`config.mk`:
```
export PLATFORM = asap7
export DESIGN_NAME = ov7670_fb_writer_flat
export DESIGN_NICKNAME = d
export VERILOG_FILES = /design/src/rtl/ov7670_fb_writer_if.sv /design/src/rtl/ov7670_fb_writer.sv /design/src/flat_wrapper.sv
export SDC_FILE = /design/constraint.sdc
export NUM_CORES = 1
export LEC_CHECK = 0
export BUFFER_PORTS_ARGS = -buffer_cell BUFx2_ASAP7_75t_R
export CORE_ASPECT_RATIO = 0.5
export CORE_MARGIN = 2.5
export CORE_UTILIZATION = 60
export CORNER = BC
export DETAILED_ROUTE_END_ITERATION = 16
export HOLD_SLACK_MARGIN = 6.0
export PLACE_DENSITY = 0.82
export SLEW_MARGIN = 30
export SYNTH_ARGS = -nofsm -noshare
export SYNTH_HDL_FRONTEND = slang
export SYNTH_SLANG_ARGS = --single-unit
```
`constraint.sdc`:
```
# times in ps, capacitances in fF
create_clock -name pclk_12 -period 500 [get_ports pclk_12]
set_input_delay 25 -clock pclk_12 [delete_from_list [all_inputs] [get_ports pclk_12]]
set_output_delay 25 -clock pclk_12 [all_outputs]
set_load 0.5 [all_outputs]
```
`src/rtl/ov7670_fb_writer_if.sv`:
```
// Pixel stream from the OV7670 capture block into the framebuffer writer.
// The capture side drives through master; the writer samples through slave.
interface ov7670_fb_writer_if;
    logic        in_valid;
    logic [15:0] in_data;
    logic        in_sof;
    logic        in_eol;

    modport master (
        output in_valid,
        output in_data,
        output in_sof,
        output in_eol
    );

    modport slave (
        input in_valid,
        input in_data,
        input in_sof,
        input in_eol
    );
endinterface

```
`src/rtl/ov7670_fb_writer.sv`:
```
// RGB565 capture stream -> decimated RGB332 framebuffer writes (pclk_12 domain).
// Define OV7670_FB_WRITER_ROUND_EN for round-to-nearest colour conversion.
module ov7670_fb_writer #(
    parameter int SRC_W = 640,
    parameter int SRC_H = 480,
    parameter int DEC   = 4,
    parameter int AW    = 15
) (
    input  logic                pclk_12,
    input  logic                reset_n,
    input  logic                enable,
    ov7670_fb_writer_if.slave   pix,
    output logic                wr_en,
    output logic [AW-1:0]       wr_addr,
    output logic [7:0]          wr_data,
    output logic                busy,
    output logic                frame_done
);
    localparam int XW = $clog2(SRC_W + 1);
    localparam int YW = $clog2(SRC_H + 1);
    localparam int OW = SRC_W / DEC;

    typedef enum logic [1:0] {IDLE, ARMED, ACTIVE} state_t;

    state_t state, state_d;

    logic [XW-1:0] src_x, cx;
    logic [YW-1:0] src_y, cy;
    logic [AW-1:0] line_base, out_x, base, ox;
    logic          sof_beat, beat, col_kept, row_kept, keep, eof;
    logic [7:0]    rgb;
    logic          unused_data;

    assign unused_data = ^pix.in_data;

    // A start-of-frame beat is treated as pixel (0,0) regardless of counters.
    assign sof_beat = pix.in_valid & pix.in_sof &
                      ((state == ACTIVE) | ((state == ARMED) & enable));
    assign beat     = pix.in_valid & ((state == ACTIVE) | sof_beat);

    assign cx   = sof_beat ? '0 : src_x;
    assign cy   = sof_beat ? '0 : src_y;
    assign base = sof_beat ? '0 : line_base;
    assign ox   = sof_beat ? '0 : out_x;

    assign col_kept = ((cx & XW'(DEC - 1)) == '0) & (cx < XW'(SRC_W));
    assign row_kept = ((cy & YW'(DEC - 1)) == '0) & (cy < YW'(SRC_H));
    assign keep     = beat & col_kept & row_kept;
    assign eof      = beat & pix.in_eol & (cy == YW'(SRC_H - 1));

`ifdef OV7670_FB_WRITER_ROUND_EN
    logic [3:0] r4, g4;
    logic [2:0] b3;

    // (v + half) >> k split into high bits plus the first dropped bit
    assign r4  = {1'b0, pix.in_data[15:13]} + {3'b0, pix.in_data[12]};
    assign g4  = {1'b0, pix.in_data[10:8]} + {3'b0, pix.in_data[7]};
    assign b3  = {1'b0, pix.in_data[4:3]} + {2'b0, pix.in_data[2]};
    assign rgb = {r4[3] ? 3'd7 : r4[2:0],
                  g4[3] ? 3'd7 : g4[2:0],
                  b3[2] ? 2'd3 : b3[1:0]};
`else
    assign rgb = {pix.in_data[15:13], pix.in_data[10:8], pix.in_data[4:3]};
`endif

    always_comb begin
        state_d = state;
        unique case (state)
            IDLE:    if (enable) state_d = ARMED;
            ARMED: begin
                if (!enable)       state_d = IDLE;
                else if (sof_beat) state_d = ACTIVE;
            end
            ACTIVE:  if (eof && !sof_beat) state_d = enable ? ARMED : IDLE;
            default: state_d = IDLE;
        endcase
    end

    always_ff @(posedge pclk_12 or negedge reset_n) begin
        if (!reset_n) state <= IDLE;
        else          state <= state_d;
    end

    always_ff @(posedge pclk_12 or negedge reset_n) begin
        if (!reset_n) begin
            src_x      <= '0;
            src_y      <= '0;
            line_base  <= '0;
            out_x      <= '0;
            wr_en      <= 1'b0;
            wr_addr    <= '0;
            wr_data    <= '0;
            busy       <= 1'b0;
            frame_done <= 1'b0;
        end else begin
            wr_en      <= keep;
            busy       <= (state_d == ACTIVE);
            frame_done <= eof & ~sof_beat;
            if (keep) begin
                wr_addr <= base + ox;
                wr_data <= rgb;
            end
            if (beat) begin
                if (pix.in_eol) begin
                    src_x     <= '0;
                    out_x     <= '0;
                    src_y     <= cy + YW'(1);
                    line_base <= row_kept ? base + AW'(OW) : base;
                end else begin
                    src_x     <= (cx == XW'(SRC_W)) ? cx : cx + XW'(1);
                    out_x     <= keep ? ox + AW'(1) : ox;
                    src_y     <= cy;
                    line_base <= base;
                end
            end
        end
    end
endmodule

```
`src/flat_wrapper.sv`:
```
// flat-port wrapper written by rule: the top's interface ports become plain ports
module ov7670_fb_writer_flat 
#(
    parameter int SRC_W = 640,
    parameter int SRC_H = 480,
    parameter int DEC   = 4,
    parameter int AW    = 15
)
  (pclk_12, reset_n, enable, wr_en, wr_addr, wr_data, busy, frame_done, pix_in_valid, pix_in_data, pix_in_sof, pix_in_eol);
  ov7670_fb_writer_if pix_i ();
  input  logic pclk_12;
  input  logic reset_n;
  input  logic enable;
  output logic wr_en;
  output logic [AW-1:0] wr_addr;
  output logic [7:0] wr_data;
  output logic busy;
  output logic frame_done;
  input wire logic [$bits(pix_i.in_valid)-1:0] pix_in_valid;
  input wire logic [$bits(pix_i.in_data)-1:0] pix_in_data;
  input wire logic [$bits(pix_i.in_sof)-1:0] pix_in_sof;
  input wire logic [$bits(pix_i.in_eol)-1:0] pix_in_eol;
  assign pix_i.in_valid = pix_in_valid;
  assign pix_i.in_data = pix_in_data;
  assign pix_i.in_sof = pix_in_sof;
  assign pix_i.in_eol = pix_in_eol;
  ov7670_fb_writer #(.SRC_W(SRC_W), .SRC_H(SRC_H), .DEC(DEC), .AW(AW)) u_core (.pclk_12(pclk_12), .reset_n(reset_n), .enable(enable), .pix(pix_i), .wr_en(wr_en), .wr_addr(wr_addr), .wr_data(wr_data), .busy(busy), .frame_done(frame_done));
endmodule
```
==> metrics <==
outcome finished clean; max_slew headroom between 50% and 60%; DIE WIDTH between 20 and 25 µm; CTS sink count 76; Mapped Cells 562; Seq pwr share 38.8%; H-tree levels 3; count of final setup violators 0; pwr/cell area just under 10000 nW/µm²; M3 routed WL ~660 µm; Fmax approximately 2.6 GHz; DR pass1 iterations 4; Internal 529 µW; area grow syn2layout 11.0%; Via density between 7 and 8; first-pass GRT wire length 2350 µm; max capacitance violation total 0; GRT Util Overall under 10%; CTS clock-pin slew for the worst setup and hold paths 20 ps; Synth Area per Inst 0.136 µm²; M2 wire length 615 µm; Finished Core Util between 70% and 80%; core area around 120 µm²; switching pwr between 300 and 400 µW; Diodes inserted 0; M3 Use GR between 10% and 20%; Top Usage Layer GRT M2; Synthesis Warnings 1; Syn Std Cell Area between 70 and 80 µm²; DRT iter0 DRCs slightly above 200; largest net degree at the start of global routing 55; DR vias ~5.5k; DRC 0; Seq/Total Area, Yosys approximately 38%; RePlAce Congestion between 0.5 and 0.6; Worst EP arrival 422 ps; die height 13.0 µm; root buffer cell BUFx4; die area between 200 and 300 µm²; Num CTS Buffers 9; number of cell rows 28; Worst setup EP type flop; vias in the first global route between 4k and 5k; # nets final roughly 700; final cycle utilization of the critical path between 70% and 80%; Worst IR Drop VDD approximately 0.0043 V; WL/cell 2.04 µm; Initial Util approximately 64%; Sw Share between 30 and 40%; CP startpoint kind flop; final hold vios 0; M2 usage 17.3%; Seq cells post-synth 76; Worst-Margin Slew between 100 and 150 ps; post-detail-place hpwl 1060 µm; Skew-Pair Late Insertion Delay 49 ps; Worst EP required between 500 and 600 ps; Worst Setup Path Type flop to flop; Leak Pwr 0.0439 µW; setup total negative slack 0 ps; Period minus WS final 388 ps; grt ovf 0; combinational share of power ~41%; M4 routed WL 186 µm; RSZ-0062 raised after global routing false; HP Class primary input to flop; ys flop type DFFASRHQNx1; Port Buffers 39; Pins Over Slew Limit 0; clock skew 3.55 ps; post-CTS setup repair buffer count 0; Final ANT Viol Nets 0; clock share of power 20.5%; Post-synth ARST share 100%; WL final about 1500 µm; ratio of cells with drive above 1 in the final layout approximately 32%; GR Util M4 2.03%; Netlist cell types 39; TritonCTS clock tree built; clock buffer depth 2; Overall Power between 800 and 900 µW; I/O pin cnt between 40 and 50; worst-path fanout max 34
[cells in the final DEF, fill, tap and decap left out, types with 20 or more instances in the layout]
master,n
DFFASRHQNx1,76
TIEHIx1,76
INVx1,68
BUFx2,54
AO21x1,48
AND2x2,37
OR3x1,26
NOR2x1,25
OAI21x1,21
AND3x1,20
XNOR2x2,20
[worst paths after layout]
path	from	endpoint	slack, ps	cells past startpoint
worst max-delay path	u_core.busy	u_core.wr_addr[14]	112	9
worst min-delay path	pix_in_data[8]	u_core.wr_data[2]	10	4
worst max register to register	u_core.busy	u_core.wr_addr[14]	112	9
worst min register to register	u_core.wr_addr[12]	u_core.wr_addr[12]	45	1
max in group asynchronous	reset_n	u_core.wr_addr[12]	396	4
min in group asynchronous	reset_n	u_core.src_y[0]	12	3
[worst max-delay path, cell delays in order (launching register included)]
cell and delay (ps):
DFFASRHQNx1 63, NAND2x2 18, OR3x1 21, AO21x1 16, BUFx3 29, AO21x2 50, INVx1 83, AND2x2 40
OAI21x1 6, OA211x2 20
[registers in the layout, indices dropped and copies added, names as in the netlist]
register / flops
u_core.line_base: 15
u_core.src_x: 10
u_core.wr_data: 8
u_core.wr_addr: 15
u_core.src_y: 9
u_core.wr_en: 1
u_core.state: 1
u_core.out_x: 15
u_core.busy: 1
u_core.frame_done: 1
[power by group through the flow]
stage	Sequential [µW]	Clock, µW	Combinational (µW)
6_report	324	171	339
5_1_grt	329	180	358
4_1_cts	323	172	339
3_5_place_dp	329	0	335
3_3_place_gp	327	0	332
2_1_floorplan	302	0	298
[what timing repair did]
| action | CTS | global route |
|---|---|---|
| setup endpoints to repair | 0 | 0 |
| gates resized for setup | 0 | 0 |
| hold endpoints to repair | 40 | 0 |
| hold buffers | 15 | 0 |
[Yosys cell counts, drive strengths merged (6+ instances only)]
master     count  area (µm²)
NAND2         21        1.95
AO21          49        4.30
NOR2          25        2.19
XNOR2         20        3.21
INV           69        3.03
AO32           6       0.700
OR3           27        2.38
MAJ            9        1.18
BUF           38        2.92
AND2          37        3.24
OA21          19        1.94
OAI21         21        2.45
XOR2          16        2.57
AOI21         12        1.40
OR4           18        1.84
AND4          12        1.22
OR2           19        1.66
DFFASRHQN     76        28.8
AND3          20        1.75
[metrics by stage]
step                instances  instance area [µm²]  worst slack [ps]  hold WS [ps]
detailed placement        698                 81.7               126          45.0
finish                    730                 84.9               112          9.90
global route              730                 84.9              99.7          7.31
floorplan                 637                 79.8               255          8.10
CTS                       729                 84.7               123          9.35
global placement          698                 81.7               128          44.2
[final cells by class]
type | count | area [µm²]
Fill cell | 594 | 35.1
Timing Repair Buffer | 59 | 4.49
Tie cell | 76 | 3.32
Multi-Input combinational cell | 378 | 41.7
Tap cell | 56 | 1.63
Clock inverter | 4 | 0.350
Inverter | 69 | 3.03
Sequential cell | 76 | 28.8
Clock buffer | 12 | 1.56
[logic make-up after synthesis]
logic type,after synthesis,synth area share (%)
simple gates,190,23.4
compound gates,143,22.1
buf+inv,107,7.78
flops,76,37.7
xor+xnor,36,7.55
fa+ha+maj,9,1.54
other cells,1,0.0572
[metal layers]
layer  up-vias  share of wire (%)
M1        2048                  -
M2        2988                 41
M3         391                 44
M4          39                 13
M5           2                1.5
M6           0              0.067
M7           -                  0
Power figures use the tool's default switching activity.
